`config.mk`:
```
export PLATFORM = asap7
export DESIGN_NAME = ddr3_bank_engine
export DESIGN_NICKNAME = d
export VERILOG_FILES = /design/src/rtl/ddr3_bank_engine_pkg.sv /design/src/rtl/ddr3_bank_engine_timer.sv /design/src/rtl/ddr3_bank_engine.sv
export SDC_FILE = /design/constraint.sdc
export NUM_CORES = 1
export LEC_CHECK = 0
export ABC_CLOCK_PERIOD_IN_PS = 830
export BUFFER_PORTS_ARGS = -buffer_cell BUFx4_ASAP7_75t_R
export CAP_MARGIN = 20
export CORE_MARGIN = 2
export CORE_UTILIZATION = 45
export CORNER = TC
export DETAILED_ROUTE_END_ITERATION = 8
export PLACE_DENSITY_LB_ADDON = 0.08
export SYNTH_ARGS = -nofsm -noshare
export SYNTH_HDL_FRONTEND = slang
export SYNTH_SLANG_ARGS = --single-unit
export TNS_END_PERCENT = 10
```
`constraint.sdc`:
```
# times in ps, capacitances in fF
create_clock -name clk -period 830 [get_ports clk]
set_clock_uncertainty 15 [all_clocks]
set_input_delay 41.5 -clock clk [delete_from_list [all_inputs] [get_ports clk]]
set_output_delay 41.5 -clock clk [all_outputs]
set_load 1 [all_outputs]
```
`src/rtl/ddr3_bank_engine_pkg.sv`:
```
// Shared types and defaults for the per-bank DDR3 sequencer.
//   ddr3_cmd_t   : command code presented to cmd_gen
//   bank_state_t : bank sequencer state
//   DEF_*        : default geometry and timing values
//   timer_load() : reload value for a look-ahead down-counter
package ddr3_bank_engine_pkg;

  typedef enum logic [2:0] {
    CMD_NOP       = 3'd0,
    CMD_ACTIVATE  = 3'd1,
    CMD_READ      = 3'd2,
    CMD_WRITE     = 3'd3,
    CMD_PRECHARGE = 3'd4
  } ddr3_cmd_t;

  typedef enum logic [1:0] {
    IDLE        = 2'd0,
    ACTIVATING  = 2'd1,
    ACTIVE      = 2'd2,
    PRECHARGING = 2'd3
  } bank_state_t;

  localparam int unsigned DEF_ROW_BITS   = 14;
  localparam int unsigned DEF_COL_BITS   = 10;
  localparam int unsigned DEF_ADDR_WIDTH = 14;

  localparam int unsigned DEF_T_RCD = 6;
  localparam int unsigned DEF_T_RAS = 15;
  localparam int unsigned DEF_T_RP  = 6;
  localparam int unsigned DEF_T_WR  = 6;
  localparam int unsigned DEF_T_RTP = 4;

  // Command offers are registered, so the decision for an offer at event+T
  // is made in cycle event+T-1; loading T-1 lines the look-ahead flag up with it.
  function automatic int unsigned timer_load(input int unsigned t);
    return (t > 0) ? t - 1 : 0;
  endfunction

endpackage

```
`src/rtl/ddr3_bank_engine_timer.sv`:
```
// ddr3_timer: saturating down-counter used for the bank timing constraints.
//   clk, rst_n : clock, synchronous active-low reset (count clears to 0)
//   load       : load value into the counter this cycle
//   value      : reload value
//   zero_next  : counter will read zero in the next cycle (count <= 1)
module ddr3_timer #(
  parameter int unsigned CNT_W = 5
) (
  input  logic             clk,
  input  logic             rst_n,
  input  logic             load,
  input  logic [CNT_W-1:0] value,
  output logic             zero_next
);

  logic [CNT_W-1:0] cnt;

  always_ff @(posedge clk) begin
    if (!rst_n) begin
      cnt <= '0;
    end else if (load) begin
      cnt <= value;
    end else if (cnt != '0) begin
      cnt <= cnt - 1'b1;
    end
  end

  assign zero_next = (cnt <= CNT_W'(1));

endmodule

```
`src/rtl/ddr3_bank_engine.sv`:
```
// ddr3_bank_engine: per-bank DDR3 sequencer between the request arbiter and
// cmd_gen. Tracks the open row and issues ACT/RD/WR/PRE under tRCD, tRAS,
// tRP, tWR and tRTP, with open or closed page policy and a refresh drain.
//   req_valid/req_ready/req_rnw/req_row/req_col : single-entry request port
//   cmd_valid/cmd_ready/cmd_type/cmd_addr       : command handshake to cmd_gen
//   ref_req/ref_ack                             : refresh drain handshake
//   state/busy/open_row_valid/open_row          : status
module ddr3_bank_engine
  import ddr3_bank_engine_pkg::*;
#(
  parameter int          BANK_ID     = 0,
  parameter int unsigned ROW_BITS    = DEF_ROW_BITS,
  parameter int unsigned COL_BITS    = DEF_COL_BITS,
  parameter int unsigned ADDR_WIDTH  = DEF_ADDR_WIDTH,
  parameter int unsigned T_RCD       = DEF_T_RCD,
  parameter int unsigned T_RAS       = DEF_T_RAS,
  parameter int unsigned T_RP        = DEF_T_RP,
  parameter int unsigned T_WR        = DEF_T_WR,
  parameter int unsigned T_RTP       = DEF_T_RTP,
  parameter int unsigned CLOSED_PAGE = 0,
  parameter int unsigned CNT_W       = 5
) (
  input  logic                  clk,
  input  logic                  rst_n,
  input  logic                  req_valid,
  output logic                  req_ready,
  input  logic                  req_rnw,
  input  logic [ROW_BITS-1:0]   req_row,
  input  logic [COL_BITS-1:0]   req_col,
  output logic                  cmd_valid,
  input  logic                  cmd_ready,
  output ddr3_cmd_t             cmd_type,
  output logic [ADDR_WIDTH-1:0] cmd_addr,
  input  logic                  ref_req,
  output logic                  ref_ack,
  output bank_state_t           state,
  output logic                  busy,
  output logic                  open_row_valid,
  output logic [ROW_BITS-1:0]   open_row
);

  if (ADDR_WIDTH < ROW_BITS || ADDR_WIDTH < COL_BITS) begin : g_bad_addr
    $error("ddr3_bank_engine: ADDR_WIDTH narrower than row or column");
  end
  if (BANK_ID < 0) begin : g_bad_bank
    $error("ddr3_bank_engine: BANK_ID must be non-negative");
  end

  localparam logic [CNT_W-1:0] LD_RCD = CNT_W'(timer_load(T_RCD));
  localparam logic [CNT_W-1:0] LD_RAS = CNT_W'(timer_load(T_RAS));
  localparam logic [CNT_W-1:0] LD_RP  = CNT_W'(timer_load(T_RP));
  localparam logic [CNT_W-1:0] LD_WR  = CNT_W'(timer_load(T_WR));
  localparam logic [CNT_W-1:0] LD_RTP = CNT_W'(timer_load(T_RTP));

  logic                pending;
  logic                pend_rnw;
  logic [ROW_BITS-1:0] pend_row;
  logic [COL_BITS-1:0] pend_col;

  logic                req_fire;
  logic                cmd_fire;
  logic                act_fire;
  logic                rw_fire;
  logic                pre_fire;
  logic [CNT_W-1:0]    rec_val;

  // Pending view including a request accepted this cycle, so the first
  // command can be offered in the cycle right after acceptance.
  logic                eff_pend;
  logic                eff_rnw;
  logic [ROW_BITS-1:0] eff_row;
  logic [COL_BITS-1:0] eff_col;

  logic rcd_zn;
  logic ras_zn;
  logic rp_zn;
  logic rec_zn;

  always_comb begin
    req_ready = rst_n && !pending && !ref_req && (state == IDLE || state == ACTIVE);
    req_fire  = req_valid && req_ready;
    cmd_fire  = cmd_valid && cmd_ready;
    act_fire  = cmd_fire && (cmd_type == CMD_ACTIVATE);
    rw_fire   = cmd_fire && (cmd_type == CMD_READ || cmd_type == CMD_WRITE);
    pre_fire  = cmd_fire && (cmd_type == CMD_PRECHARGE);
    rec_val   = (cmd_type == CMD_READ) ? LD_RTP : LD_WR;
    eff_pend  = pending || req_fire;
    eff_rnw   = pending ? pend_rnw : req_rnw;
    eff_row   = pending ? pend_row : req_row;
    eff_col   = pending ? pend_col : req_col;
    ref_ack   = rst_n && ref_req && !pending && (state == IDLE);
    busy      = (state != IDLE) || pending;
  end

  ddr3_timer #(.CNT_W(CNT_W)) u_trcd (
    .clk(clk), .rst_n(rst_n), .load(act_fire), .value(LD_RCD), .zero_next(rcd_zn)
  );
  ddr3_timer #(.CNT_W(CNT_W)) u_tras (
    .clk(clk), .rst_n(rst_n), .load(act_fire), .value(LD_RAS), .zero_next(ras_zn)
  );
  ddr3_timer #(.CNT_W(CNT_W)) u_trp (
    .clk(clk), .rst_n(rst_n), .load(pre_fire), .value(LD_RP), .zero_next(rp_zn)
  );
  ddr3_timer #(.CNT_W(CNT_W)) u_trec (
    .clk(clk), .rst_n(rst_n), .load(rw_fire), .value(rec_val), .zero_next(rec_zn)
  );

  always_ff @(posedge clk) begin
    if (!rst_n) begin
      state          <= IDLE;
      cmd_valid      <= 1'b0;
      cmd_type       <= CMD_NOP;
      cmd_addr       <= '0;
      open_row       <= '0;
      open_row_valid <= 1'b0;
      pending        <= 1'b0;
      pend_rnw       <= 1'b0;
      pend_row       <= '0;
      pend_col       <= '0;
    end else begin
      if (req_fire) begin
        pending  <= 1'b1;
        pend_rnw <= req_rnw;
        pend_row <= req_row;
        pend_col <= req_col;
      end

      if (cmd_fire) begin
        // No new offer on a handshake edge: timers reload on this edge and
        // their flags are only meaningful from the next cycle.
        cmd_valid <= 1'b0;
        cmd_type  <= CMD_NOP;
        cmd_addr  <= '0;
        case (cmd_type)
          CMD_ACTIVATE: begin
            open_row       <= pend_row;
            open_row_valid <= 1'b1;
            state          <= ACTIVATING;
          end
          CMD_READ, CMD_WRITE: begin
            pending <= 1'b0;
          end
          CMD_PRECHARGE: begin
            open_row_valid <= 1'b0;
            state          <= PRECHARGING;
          end
          default: ;
        endcase
      end else if (!cmd_valid) begin
        case (state)
          IDLE: begin
            if (eff_pend) begin
              cmd_valid <= 1'b1;
              cmd_type  <= CMD_ACTIVATE;
              cmd_addr  <= ADDR_WIDTH'(eff_row);
            end
          end
          ACTIVATING: begin
            if (rcd_zn) begin
              state     <= ACTIVE;
              cmd_valid <= 1'b1;
              cmd_type  <= pend_rnw ? CMD_READ : CMD_WRITE;
              cmd_addr  <= ADDR_WIDTH'(pend_col);
            end
          end
          ACTIVE: begin
            if (eff_pend && eff_row == open_row) begin
              cmd_valid <= 1'b1;
              cmd_type  <= eff_rnw ? CMD_READ : CMD_WRITE;
              cmd_addr  <= ADDR_WIDTH'(eff_col);
            end else if ((eff_pend || ref_req || CLOSED_PAGE != 0) && ras_zn && rec_zn) begin
              cmd_valid <= 1'b1;
              cmd_type  <= CMD_PRECHARGE;
              cmd_addr  <= '0;
            end
          end
          PRECHARGING: begin
            if (rp_zn) begin
              state <= IDLE;
              if (eff_pend) begin
                cmd_valid <= 1'b1;
                cmd_type  <= CMD_ACTIVATE;
                cmd_addr  <= ADDR_WIDTH'(eff_row);
              end
            end
          end
          default: state <= IDLE;
        endcase
      end
    end
  end

endmodule
```
* Yosys cells after proc, flatten, opt, wreduce, memory -nomap -nowiden
Cells that the tools add are included.
Widths: inputs -> output; s select.
** Storage, ports and cells
- Flip-flop bits (word level) :: 81
- Latch bits :: 0
- RAM bits :: 0
- ROM bits :: 0
- Bits of input ports :: 30
- Output and inout port bits :: 38
- Word-level logic and storage cells :: 126
- Memories kept :: 0
** Operators by class
- $add $sub $neg :: 4
- Multipliers :: 0
- Div/mod/pow operators :: 0
- Magnitude comparators :: 4
- Equality and inequality tests :: 15
- Shifts and indexed selects :: 0
- Muxes and demuxes :: 43
- Bitwise operators :: 2
- Reductions and logical operators :: 41
** Operators with widths (number)
- $mux 14 :: 6
- $pmux 14 s4 :: 1
- $mux 3 :: 10
- $le 5x1->1 const B :: 4
- $reduce_bool 5->1 :: 4
- $sub 5x1->5 const B :: 4
- $eq 14x14->1 :: 1
- $logic_and 1x1->1 :: 14
- $mux 1 :: 12
- $pmux 3 s4 :: 1
- $reduce_bool 2->1 :: 6
- $mux 10 :: 1
- $mux 5 :: 2
- $mux 2 :: 4
- $mux 4 :: 2
- $pmux 2 s2 :: 2
- $reduce_or 2->1 :: 4
- $eq 3x2->1 const B :: 2
- $ne 3x1->1 const B :: 2
- $ne 3x3->1 const B :: 2
- $logic_or 1x1->1 :: 5
- $reduce_and 5->1 :: 1
- $eq 2x2->1 const B :: 2
- $ne 2x2->1 const B :: 2
- 12 further kinds :: 15

* Logic depth before layout (Yosys ltp)
Gate-level depths: netlist (run 1).
- Depth after elaboration :: 13
- Gate-level depth with buffers :: 12
- Mapped depth without buffers :: 8

* Hierarchy
From an unflattened synthesis (run 1), not the netlist that was laid out.
** Second synthesis, totals
- Cells, all modules :: 551
- Area total of the unflattened synthesis :: 70.334 um^2
** Modules (own cells, without submodules)
- ddr3_bank_engine :: times used 1, cells each 419, area each 53.392 um^2, sequential area each 17.788 um^2
- ddr3_timer (u_tras ...) :: times used 2, cells each 34, area each 4.287 um^2, sequential area each 1.458 um^2
- ddr3_timer (u_trec ...) :: times used 2, cells each 32, area each 4.184 um^2, sequential area each 1.458 um^2

* Worst setup path before layout (run 1)
OpenSTA, ideal clock, no wires.
- Path type :: flip-flop to flip-flop
- Start :: register pending
- End :: register cmd_addr[9]
- Library setup time :: 18.2 ps
- Arrival :: 338.0 ps
- Data required time :: 796.8 ps
- Path slack :: 458.9 ps
- Stages on the path, launching flop included :: 13
- Path buffers :: 4
- Clock period less this slack :: 371.1 ps
- Cells stage by stage :: DFFHQNx1 -> BUFx12f -> INVx5 -> BUFx12f -> BUFx12f -> NAND2x2 -> AO21x1 -> AND4x1 -> AND5x2 -> AO21x2 -> AND3x1 -> BUFx6f -> AO22x2
** Between the ends
- Longest elaborated chain between the ends :: 11
- Elaborated cells on any way between the ends :: 19
- Classes of those cells :: eq/ne: 2; mux: 6; reduce/logical: 11
** RTL lines
- start: declaration :: RTL line ddr3_bank_engine.sv:55 : logic pending;
- start signal: assignment :: RTL line ddr3_bank_engine.sv:116 : pending <= 1'b0;
- start signal: assignment :: RTL line ddr3_bank_engine.sv:122 : pending <= 1'b1;
- start signal: assignment :: RTL line ddr3_bank_engine.sv:141 : pending <= 1'b0;
- $logic_not 1->1 :: RTL line ddr3_bank_engine.sv:80 : req_ready = rst_n && !pending && !ref_req && (state == IDLE || state == ACTIVE);
- $logic_and 1x1->1 (3 in a row) :: RTL line ddr3_bank_engine.sv:80
- $logic_and 1x1->1 :: RTL line ddr3_bank_engine.sv:81 : req_fire = req_valid && req_ready;
- $logic_or 1x1->1 :: RTL line ddr3_bank_engine.sv:87 : eff_pend = pending || req_fire;
- $logic_or 1x1->1 :: RTL line ddr3_bank_engine.sv:171 : end else if ((eff_pend || ref_req || CLOSED_PAGE != 0) && ras_zn && rec_zn) begin
- $logic_and 1x1->1 (2 in a row) :: RTL line ddr3_bank_engine.sv:171
- $ne 3x1->1 (no source line)
- $reduce_and 4->1 (no source line)
- end signal: assignment :: RTL line ddr3_bank_engine.sv:163 : cmd_addr <= ADDR_WIDTH'(pend_col);
- end signal: assignment :: RTL line ddr3_bank_engine.sv:170 : cmd_addr <= ADDR_WIDTH'(eff_col);
- end signal: assignment :: RTL line ddr3_bank_engine.sv:183 : cmd_addr <= ADDR_WIDTH'(eff_row);
- end: declaration :: RTL line ddr3_bank_engine.sv:33 : output logic [ADDR_WIDTH-1:0] cmd_addr,
Parallel ways exist; a longest one is shown, timed or not. The select of a mux whose other input is x is not followed.
A chain may end at the register's enable or synchronous reset.

* Worst setup path after layout (run 1)
Same ends and word-level chain as after synthesis.

==> flow_metrics.env, run 1 <==
export IMPL_cp_end_kind="flop"
export IMPL_grtUsageTotal_pct=6.734
export IMPL_p_leak_nw=74.40
export IMPL_vias=4860
export IMPL_fin_crit_sh_pct=66.95
export IMPL_synth_area_leaders="DFFHQNx1, OA211x2, NAND2x1"
export IMPL_wl_per_cell_um=2.072
export IMPL_grt_max_degree=66
export IMPL_setup_viol=0
export IMPL_fp_dieW_um=16.06
export IMPL_netlist_area_leader_share_pct=36.11
export IMPL_seq_area_um2=23.62
export IMPL_die_area_um2=257.8
export IMPL_rows=44
export IMPL_reg2reg_depth=10
export IMPL_finalWeightedCongestion=0.5415
export IMPL_syn_nets=549
export IMPL_critPathSlowestCell="BUFx3"
export IMPL_synth_distinct_cells=38
export IMPL_powerDensity_mw_per_mm2=3993
export IMPL_setup_tns_ps=0
export IMPL_placed_area_um2=71.73
export IMPL_crit_arrival_ps=594
export IMPL_crit_chain="BUFx3 -> INVx5 -> OR5x1 -> BUFx3 -> NAND2x2 -> OA21x2 -> AND5x2 -> AO21x2 -> AND3x1 -> AO22x2"
export IMPL_drc=0
export IMPL_path_clk_slew_ps=27
export IMPL_start_util_pct=45.93
export IMPL_synth_common_cells="DFFHQNx1, NAND2x1, INVx1"
export IMPL_startpoint="pending"
export IMPL_avgSynthCellArea_um2=0.1260
export IMPL_hold_end="pend_row[6]"
export IMPL_clockRootBuffer="BUFx4"
export IMPL_ys_ff_latch=81
export IMPL_min_from="req_row[6]"
export IMPL_crit_path_frequent_cell="BUFx3"
export IMPL_final_nets=622
export IMPL_grt_pass1_wl_um=2271
export IMPL_core_area_um2=142.4
export IMPL_syn_cell_area_um2=65.41
export IMPL_cts_htree_levels=3
export IMPL_synthMostInstantiatedCell="DFFHQNx1"
export IMPL_regToRegStartpoint="pending"
export IMPL_fin_hold_ws_ps=14.73
export IMPL_cts_tree="done"
export IMPL_yosysTopAreaCell="DFFHQNx1"
export IMPL_placedCellCount=643
export IMPL_cts_max_path_buffers=2
export IMPL_routed_wl_um=1419
export IMPL_ys_warnings_count=1
export IMPL_layout_drive_gt1_share_pct=40.87
export IMPL_drv_slew=0
export IMPL_final_hold_violation_count=0
export IMPL_tightest_slew_ps=172.3
export IMPL_cp_required_ps=868
export IMPL_path_max_fanout=52
export IMPL_syn_inst=519
export IMPL_slowest_delay_ps=59
export IMPL_regToRegEndpoint="cmd_addr[9]"
export IMPL_cts_sinks=81
export IMPL_routed_via_density=7.095
export IMPL_multiInputGateArea_um2=35.69
export IMPL_synth_async_reset_ratio_pct=0
export IMPL_criticalPathCategory="reg2reg"
export IMPL_drt_iter0_drc=130
export IMPL_cap_violations=0
export IMPL_rsz0062_at_grt="false"
export IMPL_io_buffers=67
export IMPL_fin_crit_ps=555.7
export IMPL_place_hpwl_um=1021
export IMPL_antenna_left=0
export IMPL_cts_buffers=9
export IMPL_relSlewSlack_pct=46.17
export IMPL_holdPathStages=3
export IMPL_grt_pass1_vias=4473
export IMPL_ir_drop_uv=974.0
export IMPL_die_h_um=16.06
export IMPL_n_antenna_cell=0
export IMPL_hold_class="in2reg"
export IMPL_num_io_pins=68
export IMPL_synthToLayoutAreaGrowth_pct=15.85
export IMPL_grt_ovfl_total=0
export IMPL_clk_latency_ps=66
export IMPL_fmax_ghz=1.800
export IMPL_post_cts_resized=0
export IMPL_reg2reg_slack_ps=274
export IMPL_dr_pass1_iters=4
export IMPL_synth_seq_area_share_pct=36.11
export IMPL_final_cells=685
export IMPL_total_power_mw=0.3026
export IMPL_postLayoutCellArea_um2=75.77
export IMPL_cp_start_kind="flop"
export IMPL_ys_flop_type="DFFHQNx1"
export IMPL_nFillCells=740
export IMPL_status="finished clean"
==> power by group <==
group          internal, mW  switching (mW)
sequential            0.129         0.00867
combinational        0.0414          0.0347
clock                0.0468          0.0417
total                 0.217          0.0851
==> cell families after synthesis <==
kind of cell,count (synthesis),synth area share [%]
simple gates,177,26.39
compound gates,160,26.71
buf+inv,95,9.318
flops,81,36.11
xor+xnor,6,1.471
==> metal layers <==
layer	GRT usage (%)	routed length [um]	up-vias
M3	12.28	644	239
M7	0	0	-
M2	15.96	604	2627
M5	2.539	54	0
M1	-	-	1946
M4	2.082	114	48
M6	0	0	0
==> placed cells by master (no fill, tap or decap), types with 16 or more instances in the layout <==
cell and count:
AND3x1 25, BUFx2 26, DFFHQNx1 81, OA211x2 50, NOR2x1 20, INVx1 59, OA21x2 25, NAND2x1 65
OR2x2 16, BUFx4 76, AO21x1 46
==> metrics by stage <==
stage / util [%] / worst slack, ps
CTS: 53.20 / 284.6
global placement: 50.37 / 288.0
floorplan: - / 458.9
detailed placement: 50.37 / 283.6
global route: 53.20 / 257.0
finish: 53.20 / 274.3
==> repair_timing <==
item | CTS | global route
endpoints found under the setup margin | 0 | 0
hold buffers | 26 | 0
hold endpoints to repair | 26 | 0
setup buffers | 0 | 0
==> flip-flops by register name, summed over array words and instances (netlist names) <==
signal	cells
u_tras.cnt	5
state	2
pending	1
u_trp.cnt	5
pend_row	14
u_trcd.cnt	5
open_row_valid	1
u_trec.cnt	5
open_row	14
cmd_addr	14
cmd_valid	1
cmd_type	3
pend_rnw	1
pend_col	10
==> critical path, delay by kind of cell (launching register included) <==
| kind | cells | cell delay (ps) |
|---|---|---|
| AO/OA/AOI/OAI | 3 | 95 |
| buffers and inverters | 3 | 159 |
| flip-flops | 1 | 53 |
| AND/OR/NAND/NOR | 4 | 194 |
==> layout make-up <==
type                       count  share of cell area (%)
clock buffer                  14                   2.636
inverter                      61                   3.637
sequential                    81                   31.17
clock inverter                 2                  0.1924
tap                           88                   3.387
multi-input combinational    343                   47.10
timing repair buffer          96                   11.87
==> worst max path at each step <==
stage | to
final | cmd_addr[9]
after global routing | cmd_addr[9]
after CTS | cmd_addr[9]
after detailed placement | cmd_addr[9]
after global placement | cmd_addr[9]
after floorplan | cmd_addr[9]
Note: power is estimated with default switching activity, not from simulation.
==> run 2: changes to the inputs <==
Settings changed: ABC_AREA from default to 1, ABC_CLOCK_PERIOD_IN_PS 830 to 450.
Clock period 830 ps to 450 ps, I/O delays scaled along.
==> flow_metrics.env, run 2 <==
export IMPL_cap_violations=0
export IMPL_wl_m2_um=674
export IMPL_ys_ff_latch=81
export IMPL_vias=5540
export IMPL_rsz0062_at_grt="false"
export IMPL_avgSynthCellArea_um2=0.1185
export IMPL_nFillCells=871
export IMPL_crit_path_frequent_cell="NOR2x1"
export IMPL_criticalPathCategory="reg2reg"
export IMPL_place_hpwl_um=1223
export IMPL_num_io_pins=68
export IMPL_hold_class="in2reg"
export IMPL_n_antenna_cell=0
export IMPL_start_util_pct=46.93
export IMPL_yosysTopAreaCell="DFFHQNx1"
export IMPL_grtUsagem4_pct=1.962
export IMPL_synth_compound_area_share_pct=28.42
export IMPL_io_buffers=67
export IMPL_total_power_mw=0.6641
export IMPL_tightest_slew_ps=170.2
export IMPL_grt_pass1_vias=5203
export IMPL_fmax_ghz=2.517
export IMPL_cts_buffers=9
export IMPL_status="finished clean"
export IMPL_postLayoutCellArea_um2=86.63
export IMPL_synth_seq_area_share_pct=31.80
export IMPL_synth_async_reset_ratio_pct=0
export IMPL_layout_drive_gt1_share_pct=31.51
export IMPL_cpLargestDelayFamily="simple AND/OR/NAND/NOR gates"
export IMPL_clockRootBuffer="BUFx4"
export IMPL_routed_wl_um=1653
export IMPL_critPathSlowestCell="DFFHQNx2"
export IMPL_syn_inst=627
export IMPL_path_max_fanout=20
export IMPL_clk_latency_ps=65
export IMPL_cts_htree_levels=3
export IMPL_holdPathStages=4
export IMPL_post_cts_resized=0
export IMPL_synth_comb_area_leader="simple AND/OR/NAND/NOR gates"
export IMPL_powerDensity_mw_per_mm2=7666
export IMPL_wl_m4_um=121
export IMPL_synth_distinct_cells=32
export IMPL_dr_wl_m3_um=793
export IMPL_fin_hold_ws_ps=4.831
export IMPL_crit_arrival_ps=433
export IMPL_path_clk_slew_ps=25
export IMPL_fin_crit_sh_pct=88.29
export IMPL_crit_chain="BUFx3 -> NOR2x1 -> INVx2 -> NAND3x1 -> NAND2x1 -> NAND2x1 -> NOR2x1 -> NAND2x1 -> OAI21x1 -> OAI21x1 -> BUFx3 -> NOR2x1 -> NOR2x1"
export IMPL_cts_sinks=81
export IMPL_ir_drop_uv=2369
export IMPL_routed_via_density=6.740
export IMPL_die_h_um=16.85
export IMPL_cts_hold_fix_buffers=38
export IMPL_synthToLayoutAreaGrowth_pct=16.62
export IMPL_relSlewSlack_pct=46.81
export IMPL_fp_dieW_um=16.85
export IMPL_rows=46
export IMPL_final_hold_violation_count=0
export IMPL_antenna_left=0
export IMPL_final_core_util_pct=54.73
export IMPL_setup_viol=0
export IMPL_drc=0
export IMPL_final_nets=756
export IMPL_reg2reg_depth=13
export IMPL_netlist_area_leader_share_pct=31.80
export IMPL_grtUsageTotal_pct=7.141
export IMPL_syn_nets=657
export IMPL_cts_tree="done"
export IMPL_ys_flop_type="DFFHQNx1"
export IMPL_grt_pass1_wl_um=2599
export IMPL_p_leak_nw=76.69
export IMPL_crit_buf_inv=3
export IMPL_wl_per_cell_um=2.011
export IMPL_setup_tns_ps=0
export IMPL_cts_max_path_buffers=2
export IMPL_final_common_cell="NAND2x1"
export IMPL_synth_adder_area_share_pct=0
export IMPL_postCtsSetupBuffers=0
export IMPL_use_m2_pct=16.15
export IMPL_post_synth_xor_area_fraction_pct=0.8636
export IMPL_ys_warnings_count=1
export IMPL_synth_area_leaders="DFFHQNx1, NAND2x1, NOR2x1"
export IMPL_syn_cell_area_um2=74.29
export IMPL_cp_required_ps=486
export IMPL_grt_ovfl_total=0
export IMPL_final_cell_mix="NAND2x1, DFFHQNx1, INVx1"
export IMPL_path_depth=13
export IMPL_grt_max_degree=46
export IMPL_placed_area_um2=81.87
export IMPL_drt_iter0_drc=160
export IMPL_synth_common_cells="NAND2x1, DFFHQNx1, INVx1"
export IMPL_die_area_um2=283.9
export IMPL_synthMostInstantiatedCell="NAND2x1"
export IMPL_grt_use_m3_pct=14.12
export IMPL_busiest_layer="M2"
export IMPL_slowest_delay_ps=72
export IMPL_drv_slew=0
export IMPL_synth_simple_gate_area_share_pct=30.21
export IMPL_cp_end_kind="flop"
export IMPL_finalWeightedCongestion=0.5755
export IMPL_top_regs="cmd_addr x14, open_row x14, pend_row x14"
export IMPL_fin_crit_ps=397.3
export IMPL_core_area_um2=158.3
export IMPL_dr_pass1_iters=4
export IMPL_cp_start_kind="flop"
run 2: kinds of logic after synthesis:
family                    count (synthesis)
DFF                                      81
buffers and inverters                   109
AOI/OAI and AO/OA                       192
xor gates and xnor gates                  4
and+or+nand+nor                         241
run 2: area by class of cell:
type	count	area (um2)	area share [%]
Multi-Input combinational cell	437	44.19	51.01
Sequential cell	81	23.63	27.28
Timing Repair Buffer	114	10.50	12.12
Inverter	83	3.703	4.275
Tap cell	92	2.683	3.097
Clock buffer	15	1.925	2.221
run 2: per-layer routing:
layer,vias to the layer above,share of wire [%]
M6,0,0
M4,53,7.3
M5,0,3.9
M7,-,0
M3,262,48
M1,2248,-
M2,2977,41
run 2: worst register-to-register path, stage by stage (launching register included):
cell	delay, ps
DFFHQNx2	72
BUFx3	49
NOR2x1	38
INVx2	19
NAND3x1	18
NAND2x1	12
NAND2x1	15
NOR2x1	14
NAND2x1	17
OAI21x1	17
OAI21x1	14
BUFx3	45
NOR2x1	26
NOR2x1	14
run 2: final timing paths:
path           startpoint           end  slack [ps]
max               pending   cmd_addr[4]          53
min            req_row[9]   pend_row[9]           5
max reg2reg       pending   cmd_addr[4]          53
min reg2reg  u_trp.cnt[4]  u_trp.cnt[4]          49
run 2: report_power, final:
group | internal (mW) | total, mW | switching, mW | leakage, nW
clock | 0.0792 | 0.152 | 0.0723 | 2.51
combinational | 0.116 | 0.237 | 0.120 | 56.2
sequential | 0.254 | 0.276 | 0.0216 | 18.0
run 2: stage by stage:
stage | std cells | worst slack [ps]
after floorplan | 627 | 84.06
after global placement | 768 | 59.31
after detailed placement | 768 | 54.12
after CTS | 821 | 54.79
after global routing | 822 | 35.73
final | 822 | 52.68
==> run 3: changes to the inputs <==
Settings changed: ABC_AREA 1 to default, CELL_PAD_IN_SITES_DETAIL_PLACEMENT from default to 1, CELL_PAD_IN_SITES_GLOBAL_PLACEMENT from default to 1, CORE_UTILIZATION 45 to 41.
==> flow_metrics.env, run 3 (same netlist as run 1, synthesis figures left out) <==
export IMPL_start_util_pct=42.04
export IMPL_clockRootBuffer="BUFx4"
export IMPL_criticalPathCategory="reg2reg"
export IMPL_grt_pass1_wl_um=2504
export IMPL_crit_arrival_ps=469
export IMPL_cts_buffers=9
export IMPL_powerDensity_mw_per_mm2=7521
export IMPL_nFillCells=1091
export IMPL_die_h_um=16.63
export IMPL_final_core_util_pct=50.76
export IMPL_place_hpwl_um=1128
export IMPL_grtUsagem4_pct=2.653
export IMPL_vias=5005
export IMPL_layout_drive_gt1_share_pct=44.06
export IMPL_cts_tree="done"
export IMPL_final_nets=656
export IMPL_antenna_left=0
export IMPL_ir_drop_uv=2076
export IMPL_fin_crit_sh_pct=93.70
export IMPL_fp_dieW_um=16.63
export IMPL_num_io_pins=68
export IMPL_final_common_cell="DFFHQNx1"
export IMPL_io_buffers=67
export IMPL_post_route_worst_setup_slack_ps=28.35
export IMPL_routed_via_density=6.923
export IMPL_finalWeightedCongestion=0.5449
export IMPL_p_leak_nw=78.32
export IMPL_postLayoutCellArea_um2=78.98
export IMPL_critPathSlowestCell="DFFHQNx1"
export IMPL_cp_start_kind="flop"
export IMPL_cp_end_kind="flop"
export IMPL_placedCellCount=653
export IMPL_drc=0
export IMPL_grt_use_m3_pct=14.64
export IMPL_grt_ovfl_total=0
export IMPL_final_hold_violation_count=0
export IMPL_cts_sinks=81
export IMPL_crit_chain="INVx5 -> OR5x1 -> BUFx3 -> AND2x2 -> AO221x1 -> OA21x2 -> AO22x2"
export IMPL_tightest_slew_ps=161.2
export IMPL_core_area_um2=155.6
export IMPL_grtUsageTotal_pct=6.985
export IMPL_top_regs="cmd_addr x14, open_row x14, pend_row x14"
export IMPL_status="finished clean"
export IMPL_final_cells=723
export IMPL_setup_viol=0
export IMPL_n_antenna_cell=0
export IMPL_pre_cts_ws_ps=26.11
export IMPL_drt_iter0_drc=85
export IMPL_fmax_ghz=2.372
export IMPL_drv_slew=0
export IMPL_grt_pass1_vias=4856
export IMPL_use_m2_pct=14.39
export IMPL_wl_per_cell_um=2.199
export IMPL_die_area_um2=276.6
export IMPL_synthToLayoutAreaGrowth_pct=20.75
export IMPL_clk_latency_ps=67
export IMPL_dr_pass1_iters=4
export IMPL_setup_tns_ps=0
export IMPL_placed_area_um2=72.43
export IMPL_busiest_layer="M3"
export IMPL_cts_max_path_buffers=2
export IMPL_cts_htree_levels=3
export IMPL_cp_required_ps=497
export IMPL_hold_class="in2reg"
export IMPL_fin_crit_ps=421.7
export IMPL_relSlewSlack_pct=49.63
export IMPL_slowest_delay_ps=70
export IMPL_path_max_fanout=51
export IMPL_rows=46
export IMPL_path_clk_slew_ps=26
export IMPL_post_cts_resized=0
export IMPL_rsz0062_at_grt="false"
export IMPL_final_cell_mix="DFFHQNx1, BUFx4, NAND2x1"
export IMPL_routed_wl_um=1590
export IMPL_grt_max_degree=65
export IMPL_cap_violations=0
==> run 3: cell count changes in the layout (fill, tap and decap cells not counted), moves of 16 or more <==
cell / previous run / this run
AO21x1: 30 / 46
OR2x2: 0 / 16
OA21x2: 48 / 25
NOR2x1: 76 / 20
OA211x2: 17 / 50
NAND2x1: 97 / 65
INVx1: 79 / 59
AOI21x1: 38 / 9
OAI21x1: 41 / 2
==> run 3: power breakdown <==
group	switching [mW]	leakage [nW]	internal, mW
Clock	0.0812	3.68	0.111
Sequential	0.0153	17.9	0.238
Combinational	0.0679	56.7	0.0806
Total	0.164	78.3	0.430
==> run 3: final cells by class <==
type | count | area (um2) | area share (%)
Clock buffer | 14 | 2.406 | 3.046
Clock inverter | 2 | 0.2041 | 0.2584
Inverter | 61 | 2.756 | 3.489
Multi-Input combinational cell | 343 | 35.69 | 45.19
Sequential cell | 81 | 23.62 | 29.91
Tap cell | 92 | 2.683 | 3.397
Timing Repair Buffer | 130 | 11.62 | 14.71
==> run 3: final timing paths <==
check / start / to / slack, ps / cells after the start
setup reg to reg: pending / cmd_addr[6] / 28 / 7
setup / recovery: pending / cmd_addr[6] / 28 / 7
hold / removal: ref_req / pending / 9 / 4
hold reg to reg: cmd_addr[5] / cmd_addr[5] / 52 / 2
==> run 3: through the flow <==
step / hold slack (ps) / total power, mW
after global placement: 51.77 / 0.4027
after CTS: 4.872 / 0.5980
final: 9.263 / 0.5940
after detailed placement: 51.65 / 0.4043
after floorplan: 19.01 / 0.3732
after global routing: 6.137 / 0.6114
==> run 3: critical path, delay by kind of cell, from the launching register on <==
family	cells	cell delay, ps
DFF	1	70
AOI/OAI and AO/OA	3	123
buffers and inverters	2	94
and+or+nand+nor	2	107
==> run 3: timing repair <==
item                       4_1_cts  5_1_grt
hold buffers                    54        0
setup buffers                    0        0
setup endpoints to repair        0        0
hold endpoints to repair        28        0
==> run 3: routing by layer <==
metal | up-vias | routed length (um)
M2 | 2748 | 613
M1 | 2014 | -
M3 | 195 | 812
M5 | 0 | 48
M4 | 48 | 116
M7 | - | 0
M6 | 0 | 0
